[config.mk]
export PLATFORM = asap7
export DESIGN_NAME = count_seq_monitor_flat
export DESIGN_NICKNAME = d
export VERILOG_FILES = /design/src/rtl/count_seq_monitor_if.sv /design/src/rtl/count_seq_monitor.sv /design/src/flat_wrapper.sv
export SDC_FILE = /design/constraint.sdc
export NUM_CORES = 1
export LEC_CHECK = 0
export ABC_AREA = 1
export BUFFER_PORTS_ARGS = -buffer_cell BUFx3_ASAP7_75t_R
export CELL_PAD_IN_SITES_DETAIL_PLACEMENT = 1
export CELL_PAD_IN_SITES_GLOBAL_PLACEMENT = 2
export CORE_UTILIZATION = 41
export CORNER = TC
export DETAILED_ROUTE_END_ITERATION = 10
export PLACE_DENSITY_LB_ADDON = 0.08
export SLEW_MARGIN = 30
export SYNTH_ARGS = -nofsm -noshare
export SYNTH_HDL_FRONTEND = slang
export SYNTH_SLANG_ARGS = --single-unit
[constraint.sdc]
# times in ps, capacitances in fF
create_clock -name clk -period 660 [get_ports clk]
set_input_delay 99 -clock clk [delete_from_list [all_inputs] [get_ports clk]]
set_output_delay 99 -clock clk [all_outputs]
set_load 0.5 [all_outputs]
[src/rtl/count_seq_monitor_if.sv]
// Bundles the count sample, error clear and status outputs of count_seq_monitor.
// The master drives the sample and the clear; the slave (the monitor) drives the status.
interface count_seq_monitor_if #(
    parameter int W = 11
);
    logic [W-1:0] c_in;
    logic         clr_err;
    logic         locked;
    logic         fault;
    logic         seq_err;
    logic         range_err;
    logic [15:0]  period_cnt;
    logic [7:0]   err_cnt;

    modport master (
        output c_in, clr_err,
        input  locked, fault, seq_err, range_err, period_cnt, err_cnt
    );

    modport slave (
        input  c_in, clr_err,
        output locked, fault, seq_err, range_err, period_cnt, err_cnt
    );
endinterface

[src/rtl/count_seq_monitor.sv]
// Watches an upstream wrap counter: locks onto its sequence, flags skips and
// out-of-range samples, counts completed periods, and latches a fault after repeated errors.
module count_seq_monitor #(
    parameter int W         = 11,
    parameter int WRAP      = 200,
    parameter int RESTART   = 1,
    parameter int ERR_LIMIT = 3
) (
    input  logic               clk,
    input  logic               rst,
    count_seq_monitor_if.slave mon
);
    localparam int RW = $clog2(ERR_LIMIT + 1);
    localparam logic [W-1:0] WRAP_V    = W'(WRAP);
    localparam logic [W-1:0] RESTART_V = W'(RESTART);

    typedef enum logic [1:0] {SYNC, TRACK, FAULT} state_t;

    state_t         state_q, state_d;
    logic [W-1:0]   prev;
    logic           prev_vld;
    logic [RW-1:0]  run_q, run_d;
    logic [15:0]    pcnt_q, pcnt_d;
    logic [7:0]     ecnt_q, ecnt_d;
    logic           seq_q, seq_d;
    logic           rng_q, rng_d;
    logic [W-1:0]   exp_v;
    logic           over;

    assign exp_v = (prev == WRAP_V) ? RESTART_V : prev + W'(1);
    assign over  = mon.c_in > WRAP_V;

    always_comb begin
        state_d = state_q;
        run_d   = run_q;
        pcnt_d  = pcnt_q;
        ecnt_d  = ecnt_q;
        seq_d   = 1'b0;
        rng_d   = 1'b0;
        if (mon.clr_err) begin
            state_d = SYNC;
            run_d   = '0;
            ecnt_d  = '0;
        end else begin
            unique case (state_q)
                SYNC: begin
                    // Nothing is judged until a previous sample exists.
                    if (prev_vld) begin
                        rng_d = over;
                        if (mon.c_in == exp_v) state_d = TRACK;
                    end
                end
                TRACK: begin
                    if (mon.c_in == exp_v) begin
                        run_d = '0;
                        if (prev == WRAP_V && pcnt_q != 16'hFFFF) pcnt_d = pcnt_q + 16'd1;
                    end else if (mon.c_in == '0) begin
                        // Upstream counter was reset: resynchronise quietly.
                        state_d = SYNC;
                        run_d   = '0;
                    end else begin
                        seq_d = 1'b1;
                        rng_d = over;
                        run_d = run_q + RW'(1);
                        if (ecnt_q != 8'hFF) ecnt_d = ecnt_q + 8'd1;
                        if (int'(run_q) + 1 >= ERR_LIMIT) state_d = FAULT;
                    end
                end
                FAULT: ;
                default: state_d = SYNC;
            endcase
        end
    end

    always_ff @(posedge clk) begin
        if (rst) begin
            state_q  <= SYNC;
            prev     <= '0;
            prev_vld <= 1'b0;
            run_q    <= '0;
            pcnt_q   <= '0;
            ecnt_q   <= '0;
            seq_q    <= 1'b0;
            rng_q    <= 1'b0;
        end else begin
            state_q  <= state_d;
            prev     <= mon.c_in;
            prev_vld <= 1'b1;
            run_q    <= run_d;
            pcnt_q   <= pcnt_d;
            ecnt_q   <= ecnt_d;
            seq_q    <= seq_d;
            rng_q    <= rng_d;
        end
    end

    assign mon.locked     = (state_q == TRACK);
    assign mon.fault      = (state_q == FAULT);
    assign mon.seq_err    = seq_q;
    assign mon.range_err  = rng_q;
    assign mon.period_cnt = pcnt_q;
    assign mon.err_cnt    = ecnt_q;
endmodule

[src/flat_wrapper.sv]
// flat-port wrapper written by rule: the top's interface ports become plain ports
module count_seq_monitor_flat 
#(
    parameter int W         = 11,
    parameter int WRAP      = 200,
    parameter int RESTART   = 1,
    parameter int ERR_LIMIT = 3
)
  (clk, rst, mon_c_in, mon_clr_err, mon_locked, mon_fault, mon_seq_err, mon_range_err, mon_period_cnt, mon_err_cnt);
  count_seq_monitor_if #(.W(W)) mon_i ();
  input  logic clk;
  input  logic rst;
  input wire logic [$bits(mon_i.c_in)-1:0] mon_c_in;
  input wire logic [$bits(mon_i.clr_err)-1:0] mon_clr_err;
  output wire logic [$bits(mon_i.locked)-1:0] mon_locked;
  output wire logic [$bits(mon_i.fault)-1:0] mon_fault;
  output wire logic [$bits(mon_i.seq_err)-1:0] mon_seq_err;
  output wire logic [$bits(mon_i.range_err)-1:0] mon_range_err;
  output wire logic [$bits(mon_i.period_cnt)-1:0] mon_period_cnt;
  output wire logic [$bits(mon_i.err_cnt)-1:0] mon_err_cnt;
  assign mon_i.c_in = mon_c_in;
  assign mon_i.clr_err = mon_clr_err;
  assign mon_locked = mon_i.locked;
  assign mon_fault = mon_i.fault;
  assign mon_seq_err = mon_i.seq_err;
  assign mon_range_err = mon_i.range_err;
  assign mon_period_cnt = mon_i.period_cnt;
  assign mon_err_cnt = mon_i.err_cnt;
  count_seq_monitor #(.W(W), .WRAP(WRAP), .RESTART(RESTART), .ERR_LIMIT(ERR_LIMIT)) u_core (.clk(clk), .rst(rst), .mon(mon_i));
endmodule
==> results of run 1 <==
synth_stat cells, types with 2 or more instances:
cell type | n | area [um2]
XNOR2x2 | 2 | 0.3208
OA21x2 | 2 | 0.2041
AOI211x1 | 2 | 0.3499
AND3x1 | 5 | 0.4374
OR3x1 | 4 | 0.3499
OAI21x1 | 14 | 1.633
NAND3x2 | 2 | 0.5832
AO21x1 | 5 | 0.4374
XOR2x2 | 29 | 4.651
BUFx2 | 5 | 0.3645
AND2x2 | 5 | 0.4374
AOI21x1 | 43 | 5.016
NOR2x1 | 52 | 4.549
NOR3x1 | 4 | 0.6415
INVx1 | 55 | 2.406
NAND3x1 | 8 | 1.283
DFFHQNx1 | 42 | 12.25
NAND2x2 | 17 | 2.479
NAND2x1 | 66 | 5.774
INVx2 | 5 | 0.2916
NOR2x2 | 6 | 0.8748
worst reg2reg max path: cells and delay by family (launching register included):
family / cells / stage delay (ps)
AND/OR/NAND/NOR: 7 / 243
flip-flops: 1 / 76
AO/OA/AOI/OAI: 3 / 61
XOR/XNOR: 1 / 31
power groups by stage:
stage	clock network [mW]	logic, mW	registers [mW]
global route	0.0527	0.0237	0.0774
detailed placement	0	0.0226	0.0805
finish	0.0496	0.0223	0.0773
global placement	0	0.0225	0.0805
CTS	0.0510	0.0227	0.0773
floorplan	0	0.0185	0.0801
cell families after synthesis:
logic type	share of synthesized area [%]
flops	25.92
compound gates	16.17
buf+inv	7.559
simple gates	39.09
xor+xnor	11.26
layout make-up:
| type | instances | area [um2] |
|---|---|---|
| Tap cell | 78 | 2.274 |
| Timing Repair Buffer | 41 | 3.587 |
| Clock buffer | 7 | 0.7873 |
| Multi-Input combinational cell | 276 | 31.43 |
| Inverter | 61 | 2.799 |
| Sequential cell | 42 | 12.25 |
| Fill cell | 806 | 59.36 |
| Clock inverter | 1 | 0.1021 |
flip-flops by register name (all words and copies together) (netlist names):
name	count
u_core.mon.range_err	1
u_core.run_q	2
u_core.mon.period_cnt	16
u_core.prev_vld	1
u_core.mon.err_cnt	8
u_core.mon.seq_err	1
u_core.state_q	2
u_core.prev	11
per-stage QoR:
| stage | worst slack [ps] | cells | hold slack [ps] | total power [mW] |
|---|---|---|---|---|
| 5_1_grt | 212.3 | 506 | 55.40 | 0.1539 |
| 4_1_cts | 234.4 | 506 | 53.92 | 0.1510 |
| 2_1_floorplan | 280.9 | 386 | 51.99 | 0.09861 |
| 3_3_place_gp | 241.8 | 498 | 53.17 | 0.1030 |
| 3_5_place_dp | 236.6 | 498 | 54.05 | 0.1031 |
| 6_report | 234.5 | 506 | 53.39 | 0.1492 |
how the worst max path moves through the flow:
stage                   start                        to  slack [ps]  depth (start not counted)
6_report       u_core.prev[1]  u_core.mon.period_cnt[0]         235                         11
5_1_grt        u_core.prev[1]  u_core.mon.period_cnt[1]         212                         11
4_1_cts        u_core.prev[1]  u_core.mon.period_cnt[0]         234                         11
3_5_place_dp   u_core.prev[1]  u_core.mon.period_cnt[1]         237                         11
3_3_place_gp   u_core.prev[1]  u_core.mon.period_cnt[1]         242                         11
2_1_floorplan  u_core.prev[1]  u_core.mon.period_cnt[4]         281                         12
per-layer routing:
layer | GRT usage [%] | wire (um)
M7 | 0 | 0
M6 | 0 | 0
M5 | 1.715 | 23
M4 | 1.611 | 29
M3 | 12.13 | 383
M2 | 15.55 | 370
==> reports/results.tsv, run 1 <==
metric	value	unit
status	finished, final reports clean	
final_core_util	47.28	%
wl_per_cell	1.593	um
critPathBufInv	0	
clkSinkCount	42	
path_common_cell	NAND2x2	
holdCritStartpoint	u_core.mon.err_cnt[7]	
cts_tree	done	
rr_endpoint	u_core.mon.period_cnt[0]	
combPwrFrac	15.0	%
die_h	12.74	um
ios	42	
placed_area	52.34	um2
cp.required	704	ps
first_pass_iters	2	
syn_to_final_growth	12.65	%
first_global_vias	2984	
fin_nets	441	
cts-hold-fix-buffers	0	
diodes	0	
swShare	28.56	%
drive_above_1_share	28.74	%
cts_resized	0	
cts_buffer_depth	2	
worst_pin_slew	143.1	ps
syn_nets	400	
layout_min_cycle_time	425.5	ps
crit_fanout	16	
grt_pass1_wl	1.361	mm
path_cells	NOR2x2, NAND2x2, NOR2x2, NAND2x2, OAI21x1, NAND2x2, XOR2x1, AOI211x1, NAND2x2, NAND2x1, AOI21x1	
initial_core_util	41.97	%
slew_headroom	55.29	%
place_congestion	0.5193	
reg2reg_depth	11	
setup_viol	0	
cp.arrival	469	ps
endpoint_kind	register	
critPathLaunchType	register	
power_density	2803	nW/um2
synth-async-reset-ratio	0	%
reg2reg_slack	235	ps
max_cap_violations	0	
ys_warn_count	1	
final_cell_mix	NAND2x1 (66), INVx1 (55), NOR2x1 (52)	
synthFlopType	DFFHQNx1	
routed_via_density	5.830	
slew_violations	0	
post-cts-setup-buffers	0	
htreeDepth	2	
drt_iter0_markers	15	
crit_path_max_incr_delay	79	ps
rows	39	
setup_tns	0	ps
drcViolationCount	0	
pwr-share-seq	51.8	%
p_clk_share	33.2	%
synth_area_per_cell	0.1224	um2
finalHoldViolCount	0	
crit_path_top_delay_cell	NAND2x2	
hold_depth	1	
finClkSkew	4.346	ps
fin_crit_sh	64.47	%
ys_types	34	
cell_internal_pwr	0.1066	mW
path_delay_family	simple AND/OR/NAND/NOR gates	
dp_hpwl	655.5	um
p_leak	47.07	nW
root_buffer	BUFx4	
netlist_area	47.25	um2
ir_worst_vdd	0.9520	mV
io_buffers	41	
routed_wl	806	um
syn_inst	386	
stdcell_area	53.23	um2
num_vias	2950	
fmax	2350	MHz
insertion_delay	59	ps
rsz0062_at_grt	no	
coreArea	112.6	um2
min_path_type	reg2reg	
crit_type	reg2reg	
ys_seq_elements	42	
clk_pin_slew	27	ps
ys_seq_area_share	25.92	%
grt_start_max_net_pins	29	
ant_nets	0	
grt_usage	6.349	%
switchingPower	0.04262	mW
die-width	12.74	um
r2r_start	u_core.prev[1]	
grt-ovfl-total	0	
cts_buffers	5	
min_to	u_core.mon.err_cnt[7]	
die_area	162.2	um2
final_common_cell	NAND2x1	
No activity file was read; power rests on OpenSTA's default activity.
==> run 2: changes to the inputs <==
--- a/config.mk
+++ b/config.mk
@@ -5,11 +5,11 @@
 export SDC_FILE = /design/constraint.sdc
 export NUM_CORES = 1
 export LEC_CHECK = 0
-export ABC_AREA = 1
+export ABC_AREA = 0
 export BUFFER_PORTS_ARGS = -buffer_cell BUFx3_ASAP7_75t_R
 export CELL_PAD_IN_SITES_DETAIL_PLACEMENT = 1
 export CELL_PAD_IN_SITES_GLOBAL_PLACEMENT = 2
-export CORE_UTILIZATION = 41
+export CORE_UTILIZATION = 33
 export CORNER = TC
 export DETAILED_ROUTE_END_ITERATION = 10
 export PLACE_DENSITY_LB_ADDON = 0.08
==> constraint.sdc (replaced) <==
# times in ps, capacitances in fF
create_clock -name clk -period 350 [get_ports clk]
set_input_delay 52.5 -clock clk [delete_from_list [all_inputs] [get_ports clk]]
set_output_delay 52.5 -clock clk [all_outputs]
set_load 0.5 [all_outputs]
==> reports/results.tsv, run 2 <==
metric	value	unit
status	complete, but fails checks	
violations	negative setup slack	
yosysTopAreaCellShare	36.35	%
wl_per_cell	1.697	um
largest_reg_flops	16	
ant_nets	0	
dp_hpwl	583.6	um
first_pass_iters	2	
grt-ovfl-total	0	
clkSinkCount	42	
htreeDepth	2	
cp-startpoint	u_core.prev[2]	
finClkSkew	4.953	ps
place_congestion	0.4930	
p_leak	47.19	nW
drive_above_1_share	47.71	%
ir_worst_vdd	2.087	mV
final_common_cell	BUFx3	
synth-async-reset-ratio	0	%
fmax	2535	MHz
routed_via_density	6.085	
p_clk_share	32.9	%
die-width	12.10	um
switchingPower	0.06870	mW
diodes	0	
initial_core_util	33.58	%
endpoint_kind	register	
insertion_delay	57	ps
num_vias	2708	
final_cell_mix	BUFx3 (99), INVx1 (42), DFFHQNx1 (42)	
path_cells	OR4x1, OR3x1, AO33x2, OR3x1, OR2x6, OR3x1, BUFx3, OA21x2, AOI211x1	
fin_crit_sh	112.7	%
path_common_cell	OR3x1	
crit_path_top_delay_cell	DFFHQNx1	
path_delay_family	simple AND/OR/NAND/NOR gates	
setup_tns	-875.5	ps
combPwrFrac	14.4	%
ios	42	
setup_viol	28	
fin_nets	384	
r2r_start	u_core.prev[2]	
crit_fanout	5	
placed_area	43.38	um2
swShare	25.17	%
syn_to_final_growth	35.31	%
fillers	694	
syn_nets	282	
slew_headroom	57.07	%
setup_slack	-44.47	ps
slew_violations	0	
synthFlopType	DFFHQNx1	
drcViolationCount	0	
die_h	12.10	um
holdCritStartpoint	mon_c_in[9]	
critPathLaunchType	register	
cp.required	392	ps
layout_min_cycle_time	394.5	ps
yosysTopAreaCell	DFFHQNx1	
syn_inst	268	
crit_path_max_incr_delay	67	ps
io_buffers	41	
grt_start_max_net_pins	22	
yosys-top-cells-count	DFFHQNx1 (42), INVx1 (42), AND2x2 (19), AO21x1 (17), OR3x1 (17)	
ys_seq_elements	42	
first_global_vias	2781	
rsz0062_at_grt	yes	
rows	37	
cp.arrival	437	ps
cell_internal_pwr	0.2042	mW
finalHoldWorstSlack	6.548	ps
die_area	146.5	um2
min_path_type	in2reg	
post-place-ws	-46.63	ps
synth.area.top_cells	DFFHQNx1 (36%), INVx1 (5.5%), AND2x2 (4.9%), AO21x1 (4.4%), OR3x1 (4.4%)	
stdcell_area	45.59	um2
synth_area_per_cell	0.1257	um2
power	0.2729	mW
grt_pass1_wl	1.256	mm
root_buffer	BUFx2	
finalHoldViolCount	0	
pwr-share-seq	52.7	%
routed_wl	755	um
ys_warn_count	1	
cts_buffers	5	
max_cap_violations	0	
ys_seq_area_share	36.35	%
grt_usage	6.587	%
cts_buffer_depth	2	
crit_type	reg2reg	
coreArea	100.3	um2
critPathBufInv	1	
cts-hold-fix-buffers	0	
netlist_area	33.69	um2
drt_iter0_markers	29	
worst_pin_slew	137.4	ps
clk_pin_slew	43	ps
ys_types	29	
power_density	5986	nW/um2
cts_tree	done	
-- run 2: cell types whose count changed in the layout (fill, tap and decap cells not counted), moves of 11 or more --
cell and change:
AND2x2 +13, OA211x2 +11, INVx1 -13, NAND2x1 -54
NOR2x1 -41, OR3x1 +13, AOI21x1 -36, AO21x1 +12
XOR2x2 -24, BUFx3 +58, NAND2x2 -16
-- run 2: per-layer routing --
layer / wire length (um) / track usage, % / up-vias
M5: 24 / 2.124 / 0
M6: 0 / 0 / 0
M3: 377 / 13.83 / 93
M2: 311 / 13.85 / 1466
M4: 41 / 2.189 / 28
M1: - / - / 1121
M7: 0 / 0 / -
-- run 2: logic make-up after synthesis --
group,synth area share [%]
AOI/OAI and AO/OA,20.21
and+or+nand+nor,28.13
DFF,36.35
xor gates and xnor gates,7.702
buffers and inverters,7.616
-- run 2: area by class of cell --
type,instances,area (um2),share of cell area (%)
Clock buffer,7,0.7727,1.695
Clock inverter,1,0.07290,0.1599
Inverter,42,1.837,4.029
Multi-Input combinational cell,178,19.55,42.88
Sequential cell,42,12.25,26.86
Tap cell,74,2.158,4.733
Timing Repair Buffer,101,8.952,19.64
-- run 2: path summary, 6_finish.rpt --
kind	cells after the start	to	slack [ps]
setup / recovery	9	u_core.mon.period_cnt[3]	-44
hold / removal	2	u_core.prev[9]	7
setup reg to reg	9	u_core.mon.period_cnt[3]	-44
hold reg to reg	1	u_core.mon.err_cnt[3]	51
-- run 2: timing repair --
item,in CTS,in global routing
setup endpoints to repair,28,29
cloned,1,0
gates resized for setup,2,2
setup buffers,6,4
pin swaps,9,12
-- run 2: power by group through the flow --
stage,combinational [mW],sequential [mW],clock [mW]
2_1_floorplan,0.0212,0.151,0
3_3_place_gp,0.0375,0.150,0
3_5_place_dp,0.0377,0.150,0
4_1_cts,0.0391,0.144,0.0919
5_1_grt,0.0414,0.144,0.0957
6_report,0.0394,0.144,0.0897
-- run 2: per-stage QoR --
step | utilization [%] | cells
2_1_floorplan | - | 268
3_3_place_gp | 43.23 | 428
3_5_place_dp | 43.23 | 428
4_1_cts | 44.96 | 443
5_1_grt | 45.44 | 445
6_report | 45.44 | 445
==> run 3: changes to the inputs <==
--- a/config.mk
+++ b/config.mk
@@ -9,6 +9,7 @@
 export BUFFER_PORTS_ARGS = -buffer_cell BUFx3_ASAP7_75t_R
 export CELL_PAD_IN_SITES_DETAIL_PLACEMENT = 1
 export CELL_PAD_IN_SITES_GLOBAL_PLACEMENT = 2
+export CORE_ASPECT_RATIO = 0.6
 export CORE_UTILIZATION = 33
 export CORNER = TC
 export DETAILED_ROUTE_END_ITERATION = 10
==> reports/results.tsv, run 3 (synthesis results as in run 2) <==
metric	value	unit
fillers	680	
ant_nets	0	
setup_tns	-800.5	ps
insertion_delay	56	ps
endpoint_kind	register	
coreArea	98.39	um2
placed_area	42.30	um2
reg2reg_slack	-43	ps
first_pass_iters	3	
first_global_vias	2618	
grt_pass1_wl	1.229	mm
finClkSkew	2.878	ps
final_common_cell	BUFx3	
drive_above_1_share	47.84	%
die-width	15.05	um
slew_headroom	52.60	%
routed_wl	785	um
wl_m2	392	um
grt-ovfl-total	0	
die_area	147.8	um2
min_path_type	in2reg	
power_density	5789	nW/um2
power	0.2595	mW
rows	28	
wl_m3	324	um
setup_slack	-43.24	ps
finalHoldViolCount	0	
htreeDepth	2	
cts_buffer_depth	2	
status	complete, but fails checks	
clk_pin_slew	24	ps
num_vias	2713	
p_leak	47.72	nW
final_core_util	45.57	%
hold_depth	2	
diodes	0	
cts_tree	done	
ios	42	
fin_crit_sh	112.4	%
fmax	2543	MHz
largest_reg_flops	16	
grt_usage	6.453	%
root_buffer	BUFx4	
die_h	9.827	um
dp_hpwl	588.1	um
rr_endpoint	u_core.state_q[1]	
violations	negative setup slack	
io_buffers	41	
wl_per_cell	1.843	um
stdcell_area	44.83	um2
worst_pin_slew	151.7	ps
crit_type	reg2reg	
holdCritStartpoint	mon_c_in[2]	
setup_viol	27	
cp.arrival	446	ps
clkSinkCount	42	
cp.required	403	ps
drcViolationCount	0	
cts-hold-fix-buffers	0	
initial_core_util	34.25	%
rsz0062_at_grt	yes	
critPathLaunchType	register	
slew_violations	0	
max_cap_violations	0	
routed_via_density	6.369	
place_congestion	0.5489	
fin_nets	384	
m4_length	52	um
cts_buffers	5	
syn_to_final_growth	33.06	%
ir_worst_vdd	1.690	mV
min_to	u_core.prev[2]	
final_cell_mix	BUFx3 (96), INVx1 (42), DFFHQNx1 (42)	
crit_fanout	6	
layout_min_cycle_time	393.2	ps
drt_iter0_markers	38	
r2r_start	u_core.prev[0]	
reg2reg_depth	10	
grt_start_max_net_pins	22	
## run 3: cell types whose count changed in the layout (fill, tap and decap cells not counted), sizes merged
cell / delta
NOR3: -1
OA211: +1
INV: -1
## run 3: stage by stage
stage | setup slack, ps | instances | hold WS [ps]
after floorplan | -41.59 | 268 | 51.37
after global placement | -43.99 | 403 | 53.10
after detailed placement | -45.79 | 403 | 53.76
after CTS | -44.69 | 417 | 12.83
after global routing | -49.57 | 426 | 10.11
final | -43.24 | 426 | 13.92
## run 3: cell type report
| type | count | area [um2] | area share (%) |
|---|---|---|---|
| tap | 56 | 1.633 | 3.642 |
| clock buffer | 7 | 0.6561 | 1.463 |
| sequential | 42 | 12.25 | 27.32 |
| inverter | 42 | 1.837 | 4.098 |
| multi-input combinational | 178 | 19.33 | 43.12 |
| timing repair buffer | 101 | 9.127 | 20.36 |
## run 3: worst max-delay path by stage
stage / from / depth (start not counted) / to / slack (ps)
floorplan: u_core.prev[1] / 9 / u_core.mon.err_cnt[2] / -42
global placement: u_core.prev[1] / 9 / u_core.mon.period_cnt[12] / -44
detailed placement: u_core.prev[1] / 9 / u_core.mon.period_cnt[10] / -46
CTS: u_core.prev[0] / 9 / u_core.state_q[1] / -45
global route: u_core.prev[0] / 10 / u_core.state_q[1] / -50
finish: u_core.prev[0] / 10 / u_core.state_q[1] / -43
## run 3: timing repair
action / in CTS / in global routing
gates cloned: 0 / 1
resized for setup: 1 / 4
pin swaps: 13 / 17
setup buffers: 7 / 9
setup endpoints to repair: 27 / 28
hold endpoints to repair: 0 / 0
## run 3: worst max-delay path, cell delays in order, from the launching register on
cell	delay, ps
DFFHQNx1	64
BUFx3	26
OR3x1	31
OR2x2	25
AO32x1	35
XNOR2x2	29
OR4x2	56
BUFx3	25
OR5x1	45
OA21x2	19
OA211x2	34
## run 3: where the power goes
part           switching, mW  internal (mW)
combinational         0.0163         0.0217
sequential           0.00224          0.142
clock                 0.0452         0.0316
## run 3: routing by layer
layer | up-vias | GRT usage (%) | part of all wire (%)
M1 | 1122 | - | -
M2 | 1480 | 16.81 | 50
M7 | - | 0 | 0
M6 | 0 | 0 | 0
M3 | 86 | 10.77 | 41
M4 | 25 | 2.764 | 6.6
M5 | 0 | 1.354 | 2.0
